==> src/rtl/uart_pkg.sv <==
// Shared UART register map and the TX arbiter state encoding. The UART core
// imports the same package, so the register offsets cannot drift apart.
package uart_pkg;

  // Register offsets relative to the UART base address
  localparam logic [31:0] UartRxOffset     = 32'h0000_0000;
  localparam logic [31:0] UartTxOffset     = 32'h0000_0004;
  localparam logic [31:0] UartStatusOffset = 32'h0000_0008;

  // Bit positions inside the status register
  localparam int StatusRxEmptyBit = 0;
  localparam int StatusTxFullBit  = 1;

  // Per-byte transfer sequence of the TX arbiter
  typedef enum logic [2:0] {
    ARB       = 3'd0,
    STAT_REQ  = 3'd1,
    STAT_WAIT = 3'd2,
    BACKOFF   = 3'd3,
    WR_REQ    = 3'd4,
    WR_WAIT   = 3'd5
  } uart_arb_state_t;

endpackage

==> src/rtl/rr_arbiter.sv <==
// Combinational round-robin pick: the first asserted valid bit at or after
// ptr_i, wrapping modulo NumReq. Returns the pick as one-hot and as an index.
module rr_arbiter #(
  parameter int NumReq = 2,
  localparam int IdxW = (NumReq > 1) ? $clog2(NumReq) : 1
) (
  input  logic [NumReq-1:0] valid_i,
  input  logic [IdxW-1:0]   ptr_i,
  output logic [NumReq-1:0] grant_o,
  output logic [IdxW-1:0]   idx_o,
  output logic              any_o
);

  int              sum_s;
  int              cand_s;
  logic [IdxW-1:0] cand_idx_s;

  // Scan from the farthest candidate to the nearest so the nearest valid wins
  always_comb begin
    grant_o    = '0;
    idx_o      = '0;
    any_o      = 1'b0;
    sum_s      = 0;
    cand_s     = 0;
    cand_idx_s = '0;
    for (int k = NumReq - 1; k >= 0; k--) begin
      sum_s      = int'(ptr_i) + k;
      cand_s     = (sum_s >= NumReq) ? (sum_s - NumReq) : sum_s;
      cand_idx_s = cand_s[IdxW-1:0];
      if (valid_i[cand_idx_s]) begin
        grant_o             = '0;
        grant_o[cand_idx_s] = 1'b1;
        idx_o               = cand_idx_s;
        any_o               = 1'b1;
      end else begin
        any_o = any_o;
      end
    end
  end

endmodule

==> src/rtl/uart_tx_arbiter.sv <==
// Shares one UART transmitter between NumReq byte-stream requesters. Grants
// are round-robin and locked for a whole packet; each byte is written to the
// TX register only after a status read shows room in the TX FIFO.
module uart_tx_arbiter
  import uart_pkg::*;
#(
  parameter int                   NumReq       = 2,
  parameter int                   AddrWidth    = 32,
  parameter int                   DataWidth    = 32,
  parameter logic [AddrWidth-1:0] UartBase     = 32'h8000_1000,
  parameter int                   PollInterval = 16
) (
  input  logic                       clk_i,
  input  logic                       rst_ni,
  input  logic [NumReq-1:0]          req_valid_i,
  input  logic [NumReq*8-1:0]        req_data_i,
  input  logic [NumReq-1:0]          req_last_i,
  output logic [NumReq-1:0]          req_ready_o,
  output logic                       host_req_o,
  output logic [AddrWidth-1:0]       host_addr_o,
  output logic                       host_we_o,
  output logic [3:0]                 host_be_o,
  output logic [DataWidth-1:0]       host_wdata_o,
  input  logic                       host_rvalid_i,
  input  logic [DataWidth-1:0]       host_rdata_i,
  output logic                       busy_o,
  output logic [$clog2(NumReq)-1:0]  grant_o
);

  localparam int IdxW = $clog2(NumReq);
  localparam int CntW = (PollInterval > 1) ? $clog2(PollInterval) : 1;

  uart_arb_state_t      state_q, state_d;
  logic [IdxW-1:0]      rr_q, rr_d;
  logic [IdxW-1:0]      grant_q, grant_d;
  logic                 lock_q, lock_d;
  logic [7:0]           byte_q, byte_d;
  logic [CntW-1:0]      cnt_q, cnt_d;
  logic                 host_req_q, host_req_d;
  logic [AddrWidth-1:0] addr_q, addr_d;
  logic                 we_q, we_d;
  logic [DataWidth-1:0] wdata_q, wdata_d;
  logic                 busy_q, busy_d;

  logic [NumReq-1:0]    own_mask_s;
  logic [NumReq-1:0]    elig_s;
  logic [IdxW-1:0]      ptr_s;
  logic [NumReq-1:0]    arb_grant_s;
  logic [IdxW-1:0]      arb_idx_s;
  logic                 arb_any_s;
  logic                 rdata_unused_s;

  // While a packet is open only its owner is eligible; otherwise everyone is
  assign own_mask_s = {{(NumReq-1){1'b0}}, 1'b1} << grant_q;
  assign elig_s     = lock_q ? (req_valid_i & own_mask_s) : req_valid_i;
  assign ptr_s      = lock_q ? grant_q : rr_q;

  rr_arbiter #(.NumReq(NumReq)) u_rr (
    .valid_i (elig_s),
    .ptr_i   (ptr_s),
    .grant_o (arb_grant_s),
    .idx_o   (arb_idx_s),
    .any_o   (arb_any_s)
  );

  // The ready pulse must coincide with the cycle the byte is sampled
  assign req_ready_o    = (state_q == ARB) ? arb_grant_s : '0;
  assign host_be_o      = 4'b0001;
  assign host_req_o     = host_req_q;
  assign host_addr_o    = addr_q;
  assign host_we_o      = we_q;
  assign host_wdata_o   = wdata_q;
  assign busy_o         = busy_q;
  assign grant_o        = grant_q;
  assign rdata_unused_s = ^host_rdata_i;

  // Next-state, arbitration bookkeeping and registered bus-output values
  always_comb begin
    state_d    = state_q;
    rr_d       = rr_q;
    grant_d    = grant_q;
    lock_d     = lock_q;
    byte_d     = byte_q;
    cnt_d      = cnt_q;
    case (state_q)
      ARB: begin
        if (arb_any_s) begin
          byte_d  = req_data_i[{arb_idx_s, 3'b000} +: 8];
          grant_d = arb_idx_s;
          if (req_last_i[arb_idx_s]) begin
            lock_d = 1'b0;
            rr_d   = (arb_idx_s == IdxW'(NumReq - 1)) ? '0 : arb_idx_s + IdxW'(1);
          end else begin
            lock_d = 1'b1;
          end
          state_d = STAT_REQ;
        end else begin
          state_d = ARB;
        end
      end
      STAT_REQ:  state_d = STAT_WAIT;
      STAT_WAIT: begin
        if (host_rvalid_i) begin
          if (host_rdata_i[StatusTxFullBit]) begin
            cnt_d   = CntW'(PollInterval - 1);
            state_d = BACKOFF;
          end else begin
            state_d = WR_REQ;
          end
        end else begin
          state_d = STAT_WAIT;
        end
      end
      BACKOFF: begin
        if (cnt_q == '0) begin
          state_d = STAT_REQ;
        end else begin
          cnt_d = cnt_q - CntW'(1);
        end
      end
      WR_REQ:  state_d = WR_WAIT;
      WR_WAIT: begin
        if (host_rvalid_i) begin
          state_d = ARB;
        end else begin
          state_d = WR_WAIT;
        end
      end
      default: state_d = ARB;
    endcase

    host_req_d = 1'b0;
    addr_d     = addr_q;
    we_d       = we_q;
    wdata_d    = wdata_q;
    if (state_d == STAT_REQ) begin
      host_req_d = 1'b1;
      we_d       = 1'b0;
      addr_d     = UartBase + AddrWidth'(UartStatusOffset);
    end else if (state_d == WR_REQ) begin
      host_req_d = 1'b1;
      we_d       = 1'b1;
      addr_d     = UartBase + AddrWidth'(UartTxOffset);
      wdata_d    = DataWidth'(byte_d);
    end else begin
      host_req_d = 1'b0;
    end
    busy_d = (state_d != ARB);
  end

  // State and output registers; reset drops any pending byte and the lock
  always_ff @(posedge clk_i or negedge rst_ni) begin
    if (!rst_ni) begin
      state_q    <= ARB;
      rr_q       <= '0;
      grant_q    <= '0;
      lock_q     <= 1'b0;
      byte_q     <= 8'h00;
      cnt_q      <= '0;
      host_req_q <= 1'b0;
      addr_q     <= '0;
      we_q       <= 1'b0;
      wdata_q    <= '0;
      busy_q     <= 1'b0;
    end else begin
      state_q    <= state_d;
      rr_q       <= rr_d;
      grant_q    <= grant_d;
      lock_q     <= lock_d;
      byte_q     <= byte_d;
      cnt_q      <= cnt_d;
      host_req_q <= host_req_d;
      addr_q     <= addr_d;
      we_q       <= we_d;
      wdata_q    <= wdata_d;
      busy_q     <= busy_d;
    end
  end

endmodule

==> config.mk <==
export PLATFORM = ihp-sg13g2
export DESIGN_NAME = uart_tx_arbiter
export DESIGN_NICKNAME = d
export VERILOG_FILES = /design/src/rtl/uart_pkg.sv /design/src/rtl/rr_arbiter.sv /design/src/rtl/uart_tx_arbiter.sv
export SDC_FILE = /design/constraint.sdc
export NUM_CORES = 1
export LEC_CHECK = 0
export ABC_CLOCK_PERIOD_IN_PS = 2200
export BUFFER_PORTS_ARGS = -buffer_cell sg13g2_buf_2
export CORE_ASPECT_RATIO = 1.25
export CORE_MARGIN = 20
export CORE_UTILIZATION = 30
export CTS_CLUSTER_DIAMETER = 40
export DETAILED_ROUTE_END_ITERATION = 7
export HOLD_SLACK_MARGIN = 0.15
export PLACE_DENSITY = 0.66
export SLEW_MARGIN = 20
export SYNTH_ARGS = -nofsm -noshare
export SYNTH_HDL_FRONTEND = slang
export SYNTH_SLANG_ARGS = --single-unit
==> constraint.sdc <==
create_clock -name clk_i -period 2.2 [get_ports clk_i]
set_input_delay 0 -clock clk_i [delete_from_list [all_inputs] [get_ports clk_i]]
set_output_delay 0 -clock clk_i [all_outputs]
set_load 0.03 [all_outputs]
* After elaboration in Yosys (flattened, before gate mapping)
Cells that the tools add are included.
Cells by class: shift-type cells 2, equal/unequal tests 10, add/sub/neg operators 5, bitwise operators 2, muxes and demuxes 41, magnitude comparators 7, reductions and logical operators 11, multipliers 0, div/mod/pow operators 0
Operators by type and width (number):
- 32-bit 2-to-1 mux | 2
- 1-bit 2-to-1 mux | 22
- 3-bit one-hot mux with 6 select lines | 1
- 8-bit 2-to-1 mux | 2
- 16-bit by 5-bit variable part select with 8-bit output | 1
- 3-bit 2-to-1 mux | 4
- 4-bit 2-to-1 mux | 3
- 3-bit equality test (second input constant) | 3
- 2-bit 2-to-1 mux | 4
- 4-bit one-hot mux with 2 select lines | 1
- 3-bit by 1-bit equality test with 1-bit output (second input constant) | 2
- 3-bit by 2-bit equality test with 1-bit output (second input constant) | 2
- 1-bit by 2-bit < comparator with 1-bit output (second input constant) | 3
- 2-bit inequality test (second input constant) | 3
- 4-bit zero test | 1
- 2-bit AND reduction | 2
- 4-bit AND reduction | 1
- 2-bit nonzero test | 2
- 4-bit by 1-bit subtractor with 4-bit output (second input constant) | 1
- 3-bit zero test | 1
- 3-bit AND reduction | 1
- 3-bit nonzero test | 1
- 1-bit by 1-bit adder with 2-bit output (second input constant) | 1
- 2-bit AND | 1
- 9 further kinds | 13
Storage, ports and cells: memories kept 0, output and inout bits 74, register bits after elaboration 61, latch bits 0, memory bits (writable) 0, bits in read-only memories 0, logic and storage cells 89

* Depth between registers and ports, before layout
Gate-level depths: netlist (run 1).
depth after elaboration 13, depth in mapped cells 7, depth with buffers taken out 5

* Modules after synthesis
A second synthesis (run 1) with hierarchy kept.
Unflattened totals: cell total of the unflattened synthesis 193, area total of the unflattened synthesis 3204.1 µm²
Modules (own cells, without submodules):
- uart_tx_arbiter | area each 3155.1 µm², cells an instance 187, times used 1, seq. area each 1518.7 µm²
- rr_arbiter | area each 49.0 µm², cells an instance 6, times used 1, seq. area each 0.0 µm²

* Least setup slack after synthesis (run 1)
Ideal clock, no wire load.
path type register to register, start point register state_q[0], end point register rr_q, data required time 2.083 ns, arrival time 0.911 ns, setup time 0.117 ns, slack 1.173 ns, cell stages (with the launch flop) 7, path through dfrbpq_1 > buf_8 > nor3_2 > nand2_1 > a21oi_1 > and2_1 > a21o_1
On the way: longest elaborated chain between the ends 2
Ends and longest elaborated chain:
- start, declared | line uart_tx_arbiter.sv:33 | uart_arb_state_t state_q, state_d;
- start signal, assigned | line uart_tx_arbiter.sv:166 | state_q <= state_d;
- 3-bit zero test | line uart_tx_arbiter.sv:85 | case (state_q)
- 3-bit AND reduction (no source line)
- end signal, assigned | line uart_tx_arbiter.sv:167 | rr_q <= rr_d;
- end, declared | line uart_tx_arbiter.sv:34 | logic [IdxW-1:0] rr_q, rr_d;
No other way between the ends. A chain may end at the register's enable or synchronous reset.

* Worst setup path after layout (run 1)
start point register grant_q, in the netlist grant_o, end point register byte_q[4]
On the way: longest elaborated chain between the ends 11
Ends and longest elaborated chain:
- start, declared | line uart_tx_arbiter.sv:35 | logic [IdxW-1:0] grant_q, grant_d;
- start signal, assigned | line uart_tx_arbiter.sv:168 | grant_q <= grant_d;
- 1-bit 2-to-1 mux | line uart_tx_arbiter.sv:56 | assign ptr_s = lock_q ? grant_q : rr_q;
- 1-bit by 1-bit adder with 2-bit output | line rr_arbiter.sv:27 | sum_s = int'(ptr_i) + k;
- 2-bit greater-or-equal comparator / 1-bit subtractor (equally long branches) | line rr_arbiter.sv:28 | cand_s = (sum_s >= NumReq) ? (sum_s - NumReq) : sum_s;
- 1-bit 2-to-1 mux | line rr_arbiter.sv:28
- 1-bit 2-to-1 mux (implied by the code) (2 in series) | line rr_arbiter.sv:30 | if (valid_i[cand_idx_s]) begin
- 1-bit 2-to-1 mux (2 in series) | line rr_arbiter.sv:30
- 16-bit by 5-bit variable part select with 8-bit output | line uart_tx_arbiter.sv:88 | byte_d = req_data_i[{arb_idx_s, 3'b000} +: 8];
- 8-bit 2-to-1 mux * | line uart_tx_arbiter.sv:87 | if (arb_any_s) begin
- 8-bit 2-to-1 mux * | line uart_tx_arbiter.sv:85
- via byte_d[4] | line uart_tx_arbiter.sv:37 | logic [7:0] byte_q, byte_d;
- end signal, assigned | line uart_tx_arbiter.sv:170 | byte_q <= byte_d;
- end, declared | line uart_tx_arbiter.sv:37
Mark *: on every way through the listed nets, which the timed path passes. The rest lies on a longest branch. The select of a mux whose other input is x is not followed.

==> results of run 1 <==
registers in the layout, indices dropped and copies added (netlist names):
name,cells
byte_q,8
host_wdata_o,8
cnt_q,4
host_addr_o,3
state_q,3
busy_o,1
grant_o,1
host_req_o,1
lock_q,1
rr_q,1
cells by family after synthesis:
family / share of synthesized area
AO/OA/AOI/OAI: 0.0514
multiplexers: 0.140
buffers and inverters: 0.168
XOR/XNOR: 0.00468
other: 0.00468
flip-flops: 0.490
AND/OR/NAND/NOR: 0.141
critical path, stage by stage, from the launching register on:
cell	delay [ps]
dfrbpq_1	220
nand2b_1	100
nand2_1	60
a21oi_1	140
buf_1	270
mux2_1	210
dlygate4sd3_1	390
mux2_1	120
synthesized netlist by cell type (all sizes together) (3+ instances only):
cell | count | area [µm²]
nor3 | 6 | 76.2
and2 | 3 | 27.2
nand2 | 4 | 29.0
dfrbpq | 31 | 1520
mux2 | 24 | 435
nand2b | 7 | 68.9
buf | 62 | 492
a21o | 3 | 38.1
or2 | 5 | 45.4
nor2 | 7 | 50.8
a21oi | 6 | 54.4
inv | 5 | 29.0
nand3 | 3 | 27.2
a22oi | 4 | 43.4
layer usage:
metal	vias to the layer above	routed length, µm	GRT usage
Metal1	678	-	-
Metal2	535	3240	0.106
Metal5	-	0	0
Metal4	0	21	0
Metal3	6	3210	0.0794
area by class of cell:
cell class,instances,area [µm²]
clock inverter,1,5.44
fill,619,5960
clock buffer,9,131
multi-input combinational,83,1050
sequential,31,1520
inverter,5,29.0
timing repair buffer,75,846
tie,56,406
path summary, 6_finish.rpt:
path                                             from  slack, ps  cells after the start                         end
setup / recovery                  grant_o$_DFFE_PN0P_        570                      7         byte_q[4]$_DFF_PN0_
hold / removal                         req_valid_i[1]        200                      5        state_q[0]$_DFF_PN0_
setup reg to reg                  grant_o$_DFFE_PN0P_        570                      7         byte_q[4]$_DFF_PN0_
hold reg to reg            host_addr_o[3]$_DFFE_PN0P_        310                      2  host_addr_o[3]$_DFFE_PN0P_
max in group asynchronous                      rst_ni       1170                      5         byte_q[7]$_DFF_PN0_
min in group asynchronous                      rst_ni        360                      2        cnt_q[2]$_DFFE_PN0P_
through the flow:
step            util  power [µW]
5_1_grt        0.400        2410
2_1_floorplan      -        1790
3_5_place_dp   0.346        1950
3_3_place_gp   0.346        1940
4_1_cts        0.400        2310
6_report       0.400        2290
what timing repair did:
| action | CTS | global route |
|---|---|---|
| hold buffers | 25 | 0 |
| setup endpoints to repair | 0 | 0 |
| endpoints found under the hold margin | 21 | 0 |
report_power, final:
part           internal [µW]  switching [µW]
Sequential              1100            99.6
Clock                    150             122
Combinational            396             415
Total                   1650             637
==> flow_metrics.env, run 1 <==
export IMPL_status="completed"
export IMPL_cts_sinks=31
export IMPL_numCtsBuffers=9
export IMPL_hp_class="in -> reg"
export IMPL_numPlacedInstances=225
export IMPL_grt_start_max_net_pins=9
export IMPL_cts_setup_buffers=0
export IMPL_die_area_mm2=0.0201
export IMPL_power_leakage_uw=0.394
export IMPL_required_ps=2300
export IMPL_ys_warn_count=1
export IMPL_cp_start_kind="register"
export IMPL_power_density_mw_per_mm2=574
export IMPL_max_freq_mhz=612
export IMPL_path_max_fanout=8
export IMPL_clk_insertion_delay_late_ps=210
export IMPL_syn_area_mm2=0.00310
export IMPL_crit_path_end_kind="register"
export IMPL_cap_violations=0
export IMPL_ys_types=30
export IMPL_period_share=0.742
export IMPL_ant_nets=0
export IMPL_grt_pass1_wl_um=9580
export IMPL_cts_resized=0
export IMPL_final_hold_violation_count=0
export IMPL_crit_arrival_ps=1730
export IMPL_skew_ps=4.48
export IMPL_gp_congestion=0.611
export IMPL_worst_pin_slew_ps=397
export IMPL_area_growth_pct=28.4
export IMPL_num_rows=29
export IMPL_fin_crit_ps=1630
export IMPL_synth_avg_cell_area_um2=16.9
export IMPL_core_area_mm2=0.00994
export IMPL_path_class="reg -> reg"
export IMPL_dp_hpwl_um=5190
export IMPL_cts_path_max_buffers=2
export IMPL_grt_setup_unrepaired="false"
export IMPL_dieHeight_um=154
export IMPL_ys_ff_latch=31
export IMPL_root_buffer="buf_4"
export IMPL_drv_fanout=0
export IMPL_clk_pin_slew_ps=40
export IMPL_drv_slew=0
export IMPL_antenna_found_initial=0
export IMPL_layout_common_cells="55 x tielo, 41 x buf_2, 31 x dfrbpq_1, 25 x dlygate4sd3_1, 24 x mux2_1"
export IMPL_post_route_drc_count=0
export IMPL_ir_worst_vdd_uv=2860
export IMPL_setup_tns_final_ps=0
export IMPL_synth_cells=183
export IMPL_grt_pass1_vias=1401
export IMPL_wl_per_cell_um=24.9
export IMPL_seq_area_frac_synth=0.490
export IMPL_fin_area_mm2=0.00398
export IMPL_vias_per_cell=4.69
export IMPL_whs_ps=198
export IMPL_drt_iter0_markers=19
export IMPL_setup_violations=0
export IMPL_die_x_um=131
export IMPL_n_tap_cell=0
export IMPL_finalWirelength_um=6470
export IMPL_slew_headroom=0.842
export IMPL_final_nets=316
export IMPL_layoutNonFillerInstCount=260
export IMPL_place_area_mm2=0.00344
export IMPL_drive_above_1_share=0.223
export IMPL_gr_usage_all_layers=0.0456
export IMPL_pre_cts_ws_ps=931
export IMPL_initial_utilization=0.312
export IMPL_firstDrtPassIters=4
export IMPL_overflow=0
export IMPL_ys_flop_type="dfrbpq_1"
export IMPL_cts_tree="built"
export IMPL_num_vias=1219
export IMPL_fin_ws_ps=567
export IMPL_htreeDepth=3
export IMPL_ios=129
export IMPL_mostFrequentLayoutCell="tielo"
export IMPL_port_buffer_count=41
export IMPL_antennaDiodeCount=0
(Power assumes the default switching activity.)
==> run 2: changes to the inputs <==
--- a/config.mk
+++ b/config.mk
@@ -5,7 +5,8 @@
 export SDC_FILE = /design/constraint.sdc
 export NUM_CORES = 1
 export LEC_CHECK = 0
-export ABC_CLOCK_PERIOD_IN_PS = 2200
+export ABC_AREA = 1
+export ABC_CLOCK_PERIOD_IN_PS = 1500
 export BUFFER_PORTS_ARGS = -buffer_cell sg13g2_buf_2
 export CORE_ASPECT_RATIO = 1.25
 export CORE_MARGIN = 20
@@ -13,7 +14,7 @@
 export CTS_CLUSTER_DIAMETER = 40
 export DETAILED_ROUTE_END_ITERATION = 7
 export HOLD_SLACK_MARGIN = 0.15
-export PLACE_DENSITY = 0.66
+export PLACE_DENSITY = 0.67
 export SLEW_MARGIN = 20
 export SYNTH_ARGS = -nofsm -noshare
 export SYNTH_HDL_FRONTEND = slang
==> constraint.sdc (replaced) <==
create_clock -name clk_i -period 1.5 [get_ports clk_i]
set_input_delay 0 -clock clk_i [delete_from_list [all_inputs] [get_ports clk_i]]
set_output_delay 0 -clock clk_i [all_outputs]
set_load 0.03 [all_outputs]
==> flow_metrics.env, run 2 <==
export IMPL_area_growth_pct=27.6
export IMPL_finalWirelength_um=7100
export IMPL_mostFrequentLayoutCell="tielo"
export IMPL_r2r_start="state_q[2]$_DFF_PN0_"
export IMPL_grt_setup_unrepaired="false"
export IMPL_crit_path_end_kind="register"
export IMPL_worst_pin_slew_ps=229
export IMPL_reg2reg_to="byte_q[5]$_DFF_PN0_"
export IMPL_netSwitchingPower_uw=1080
export IMPL_crit_arrival_ps=1490
export IMPL_switching_share=0.308
export IMPL_period_share=0.927
export IMPL_fill_cells=672
export IMPL_num_vias=1459
export IMPL_grt_pass1_wl_um=10600
export IMPL_endpoint="byte_q[5]$_DFF_PN0_"
export IMPL_final_hold_violation_count=0
export IMPL_cts_sinks=31
export IMPL_drv_fanout=0
export IMPL_post_route_drc_count=0
export IMPL_firstDrtPassIters=4
export IMPL_dp_hpwl_um=5840
export IMPL_cts_path_max_buffers=2
export IMPL_synthTopCellsByArea="dfrbpq_1 46%, buf_1 13%, nand3_1 8.3%"
export IMPL_final_nets=370
export IMPL_grt_pass1_vias=1592
export IMPL_path_class="reg -> reg"
export IMPL_status="completed"
export IMPL_p_clk_frac=0.114
export IMPL_layout_common_cells="55 x tielo, 42 x buf_2, 33 x nand2_1, 31 x dfrbpq_1, 30 x nand3_1"
export IMPL_synth_top_area_cell="dfrbpq_1"
export IMPL_overflow=0
export IMPL_drv_slew=0
export IMPL_gp_congestion=0.562
export IMPL_ff2ff_path_depth=7
export IMPL_setup_violations=0
export IMPL_ys_ff_latch=31
export IMPL_clk_insertion_delay_late_ps=220
export IMPL_pre_cts_ws_ps=346
export IMPL_internal_power_uw=2430
export IMPL_die_area_mm2=0.0210
export IMPL_ios=129
export IMPL_power_leakage_uw=0.420
export IMPL_yosysMostFrequentCell="buf_1"
export IMPL_max_freq_mhz=719
export IMPL_antennaDiodeCount=0
export IMPL_fin_ws_ps=109
export IMPL_synth_avg_cell_area_um2=14.0
export IMPL_gr_usage_all_layers=0.0482
export IMPL_hp_class="in -> reg"
export IMPL_required_ps=1600
export IMPL_combPwrFrac=0.395
export IMPL_ir_worst_vdd_uv=5620
export IMPL_synth_common_cells="58 x buf_1, 33 x nand2_1, 31 x dfrbpq_1, 30 x nand3_1, 10 x inv_1"
export IMPL_cp_start_kind="register"
export IMPL_power_density_mw_per_mm2=839
export IMPL_cap_violations=0
export IMPL_ys_flop_type="dfrbpq_1"
export IMPL_grt_busiest_layer="Metal2"
export IMPL_n_tap_cell=0
export IMPL_ys_warn_count=1
export IMPL_die_x_um=134
export IMPL_grt_util_metal3=0.0814
export IMPL_ys_types=27
export IMPL_synth_cells=235
export IMPL_port_buffer_count=41
export IMPL_slew_headroom=0.909
export IMPL_dieHeight_um=157
export IMPL_fin_area_mm2=0.00419
export IMPL_metal2_usage=0.115
export IMPL_setup_tns_final_ps=0
export IMPL_core_area_mm2=0.0106
export IMPL_grt_start_max_net_pins=9
export IMPL_fin_crit_ps=1390
export IMPL_skew_ps=4.48
export IMPL_startpoint="state_q[2]$_DFF_PN0_"
export IMPL_reg2reg_setup_slack_ps=110
export IMPL_numCtsBuffers=9
export IMPL_ant_nets=0
export IMPL_seqPwrFrac=0.491
export IMPL_drive_above_1_share=0.261
export IMPL_initial_utilization=0.311
export IMPL_antenna_found_initial=0
export IMPL_num_rows=30
export IMPL_path_max_fanout=8
export IMPL_synth_top_area_frac=0.462
export IMPL_wl_per_cell_um=22.6
export IMPL_syn_area_mm2=0.00328
export IMPL_place_area_mm2=0.00363
export IMPL_drt_iter0_markers=33
export IMPL_htreeDepth=3
export IMPL_root_buffer="buf_4"
export IMPL_gr_usage_metal4=0
export IMPL_cts_tree="built"
export IMPL_clk_pin_slew_ps=40
export IMPL_vias_per_cell=4.65
export IMPL_seq_area_frac_synth=0.462
[run 2: repair_timing]
item / 4_1_cts / 5_1_grt
resized for setup: 0 / 3
hold buffers: 25 / 0
endpoints found under the setup margin: 0 / 14
setup buffers: 0 / 1
endpoints found under the hold margin: 28 / 0
[run 2: cell type report]
class	instances	area (µm²)	area share
clock buffer	9	131	0.0312
multi-input combinational	122	1130	0.270
clock inverter	1	5.44	0.00130
tie	56	406	0.0970
inverter	17	123	0.0294
timing repair buffer	78	876	0.209
sequential	31	1520	0.362
[run 2: how the worst min path moves through the flow]
stage | end | start | slack (ps) | cells past startpoint
after floorplan | busy_o$_DFF_PN0_ | rst_ni | 100 | 0
after global placement | rr_q$_DFFE_PN0P_ | req_last_i[0] | 170 | 3
after detailed placement | rr_q$_DFFE_PN0P_ | req_last_i[0] | 180 | 3
after CTS | grant_o$_DFFE_PN0P_ | req_valid_i[0] | 160 | 5
after global routing | grant_o$_DFFE_PN0P_ | req_valid_i[1] | 170 | 5
final | lock_q$_DFFE_PN0P_ | req_valid_i[1] | 160 | 7
[run 2: routing by layer]
layer	part of all wire	routed length (µm)	vias to the layer above
Metal3	0.48	3400	29
Metal5	0	0	-
Metal2	0.50	3580	615
Metal4	0.017	121	0
Metal1	-	-	815
[run 2: cell families after synthesis]
| kind of cell | count (synthesis) | synth area share |
|---|---|---|
| other | 2 | 0.00442 |
| flip-flops | 31 | 0.462 |
| AND/OR/NAND/NOR | 107 | 0.298 |
| AO/OA/AOI/OAI | 15 | 0.0458 |
| buffers and inverters | 80 | 0.189 |
[run 2: power by group through the flow]
stage	sequential, µW	clock [µW]	combinational (µW)
floorplan	1850	0	825
global placement	1730	0	1210
detailed placement	1740	0	1240
CTS	1730	413	1380
global route	1750	447	1530
finish	1730	400	1390
[run 2: stage by stage]
stage                     power, µW   util  hold WS, ps  cells
after global routing           3730  0.397          175    314
final                          3510  0.397          161    314
after floorplan                2680      -         97.0    289
after global placement         2940  0.344          175    278
after detailed placement       2980  0.344          179    278
after CTS                      3530  0.395          160    313
[run 2: critical path, cell delays in order (launching register included)]
cell and delay, ps:
dfrbpq_1 220, inv_2 50, nand3_1 140, nand2b_2 200, buf_2 170, nand2b_2 60
and2_1 80, dlygate4sd3_1 360
==> run 3: changes to the inputs <==
--- a/config.mk
+++ b/config.mk
@@ -5,7 +5,6 @@
 export SDC_FILE = /design/constraint.sdc
 export NUM_CORES = 1
 export LEC_CHECK = 0
-export ABC_AREA = 1
 export ABC_CLOCK_PERIOD_IN_PS = 1500
 export BUFFER_PORTS_ARGS = -buffer_cell sg13g2_buf_2
 export CORE_ASPECT_RATIO = 1.25
@@ -14,8 +13,8 @@
 export CTS_CLUSTER_DIAMETER = 40
 export DETAILED_ROUTE_END_ITERATION = 7
 export HOLD_SLACK_MARGIN = 0.15
-export PLACE_DENSITY = 0.67
-export SLEW_MARGIN = 20
+export PLACE_DENSITY = 0.68
+export SLEW_MARGIN = 40
 export SYNTH_ARGS = -nofsm -noshare
 export SYNTH_HDL_FRONTEND = slang
 export SYNTH_SLANG_ARGS = --single-unit
==> flow_metrics.env, run 3 (synthesis gave the netlist of run 1 again) <==
export IMPL_crit_path_end_kind="register"
export IMPL_core_area_mm2=0.00994
export IMPL_required_ps=1600
export IMPL_wl_per_cell_um=26.3
export IMPL_total_power_uw=3400
export IMPL_path_cells="nand2b_1 -> nand2_1 -> a21oi_2 -> buf_2 -> mux2_1 -> dlygate4sd3_1 -> mux2_1"
export IMPL_r2r_start="grant_o$_DFFE_PN0P_"
export IMPL_cp_start_kind="register"
export IMPL_slowest_delay_ps=380
export IMPL_hp_class="in -> reg"
export IMPL_period_share=0.950
export IMPL_drv_slew=0
export IMPL_reg2reg_setup_slack_ps=80
export IMPL_gr_usage_all_layers=0.0498
export IMPL_finalWirelength_um=6970
export IMPL_grt_pass1_vias=1457
export IMPL_path_max_fanout=5
export IMPL_layout_common_cells="55 x tielo, 42 x buf_2, 31 x dfrbpq_1, 25 x dlygate4sd3_1, 24 x mux2_1"
export IMPL_clk_pin_slew_ps=40
export IMPL_pre_cts_ws_ps=348
export IMPL_numCtsBuffers=9
export IMPL_layoutNonFillerInstCount=265
export IMPL_port_buffer_count=41
export IMPL_min_from="req_valid_i[1]"
export IMPL_firstDrtPassIters=4
export IMPL_top_layer="Metal4"
export IMPL_grt_start_max_net_pins=9
export IMPL_post_route_drc_count=0
export IMPL_final_hold_violation_count=0
export IMPL_num_rows=29
export IMPL_drt_iter0_markers=59
export IMPL_fin_ws_ps=75.4
export IMPL_ant_nets=0
export IMPL_grt_setup_unrepaired="false"
export IMPL_cpMaxStageDelayCell="dlygate4sd3_1"
export IMPL_drv_fanout=0
export IMPL_wl_metal4_um=203
export IMPL_clk_insertion_delay_late_ps=220
export IMPL_initial_utilization=0.312
export IMPL_dieHeight_um=154
export IMPL_path_common_cell="mux2_1"
export IMPL_wl_metal2_um=3410
export IMPL_ir_worst_vdd_uv=5750
export IMPL_cts_tree="built"
export IMPL_worst_pin_slew_ps=304
export IMPL_num_vias=1260
export IMPL_power_leakage_uw=0.390
export IMPL_n_tap_cell=0
export IMPL_route_metal3_wl_um=3360
export IMPL_path_class="reg -> reg"
export IMPL_ff2ff_path_depth=7
export IMPL_setup_tns_final_ps=0
export IMPL_ios=129
export IMPL_cts_path_max_buffers=2
export IMPL_grt_pass1_wl_um=10300
export IMPL_die_area_mm2=0.0201
export IMPL_startpoint="grant_o$_DFFE_PN0P_"
export IMPL_crit_cells=7
export IMPL_endpoint="byte_q[3]$_DFF_PN0_"
export IMPL_area_growth_pct=30.4
export IMPL_status="completed"
export IMPL_final_nets=321
export IMPL_antennaDiodeCount=0
export IMPL_setup_violations=0
export IMPL_cap_violations=0
export IMPL_antenna_found_initial=0
export IMPL_max_freq_mhz=702
export IMPL_root_buffer="buf_4"
export IMPL_fin_crit_ps=1420
export IMPL_path_buf_inv=2
export IMPL_critical_path_top_delay_family="buffers and inverters"
export IMPL_reg2reg_to="byte_q[3]$_DFF_PN0_"
export IMPL_gp_congestion=0.597
export IMPL_cts_sinks=31
export IMPL_slew_headroom=0.879
export IMPL_overflow=0
export IMPL_drive_above_1_share=0.230
export IMPL_vias_per_cell=4.75
export IMPL_htreeDepth=3
export IMPL_die_x_um=131
export IMPL_mostFrequentLayoutCell="tielo"
export IMPL_crit_arrival_ps=1530
export IMPL_power_density_mw_per_mm2=842
export IMPL_numPlacedInstances=226
export IMPL_dp_hpwl_um=5420
export IMPL_skew_ps=4.43
==> run 3: cell types whose count changed in the layout (fill, tap and decap cells not counted), moves of 3 or more <==
cell | previous run | this run
inv_2 | 4 | 1
nand2b_1 | 3 | 6
nand2_1 | 33 | 4
mux2_1 | 0 | 24
a21o_1 | 0 | 3
o21ai_1 | 7 | 1
nand2b_2 | 9 | 1
or2_1 | 0 | 5
nand3_1 | 30 | 3
inv_1 | 11 | 5
nand2_2 | 8 | 0
and2_1 | 8 | 3
==> run 3: repair_timing <==
item                                    4_1_cts  5_1_grt
setup buffers                                 0        4
endpoints found under the setup margin        0        8
gates resized for setup                       0        5
hold buffers                                 25        0
hold endpoints to repair                     22        0
==> run 3: stage by stage <==
step | hold WS, ps | area, µm² | util
floorplan | 97.0 | 3490 | -
global placement | 219 | 3450 | 0.346
detailed placement | 223 | 3450 | 0.346
CTS | 187 | 3990 | 0.401
global route | 200 | 4040 | 0.406
finish | 192 | 4040 | 0.406
==> run 3: tightest hold or removal path: cells and delay by family <==
kind | cells | cell delay [ps]
AO/OA/AOI/OAI | 1 | 110
buffers and inverters | 2 | 130
AND/OR/NAND/NOR | 2 | 120
==> run 3: area by class of cell <==
cell class	count	area (µm²)
tie cells	56	406
flip-flops and latches	31	1520
clock buffers	9	131
multi-input cells	83	1050
repair buffers	80	900
fillers	622	5900
clock inverters	1	5.44
inverters	5	29.0
==> run 3: layer usage <==
layer / track usage / up-vias
Metal5: 0 / -
Metal4: 0.00422 / 0
Metal3: 0.0824 / 16
Metal2: 0.118 / 556
Metal1: - / 688
==> run 3: report_power, final <==
group / total [µW] / internal [µW] / switching (µW)
Clock: 406 / 221 / 185
Combinational: 1230 / 603 / 627
Sequential: 1770 / 1620 / 149
==> run 3: how the worst min path moves through the flow <==
stage                                      end  slack, ps  cells past startpoint
after floorplan               busy_o$_DFF_PN0_        100                      0
after global placement      lock_q$_DFFE_PN0P_        220                      3
after detailed placement    lock_q$_DFFE_PN0P_        220                      3
after CTS                  grant_o$_DFFE_PN0P_        190                      4
after global routing       grant_o$_DFFE_PN0P_        200                      4
final                     state_q[0]$_DFF_PN0_        190                      5
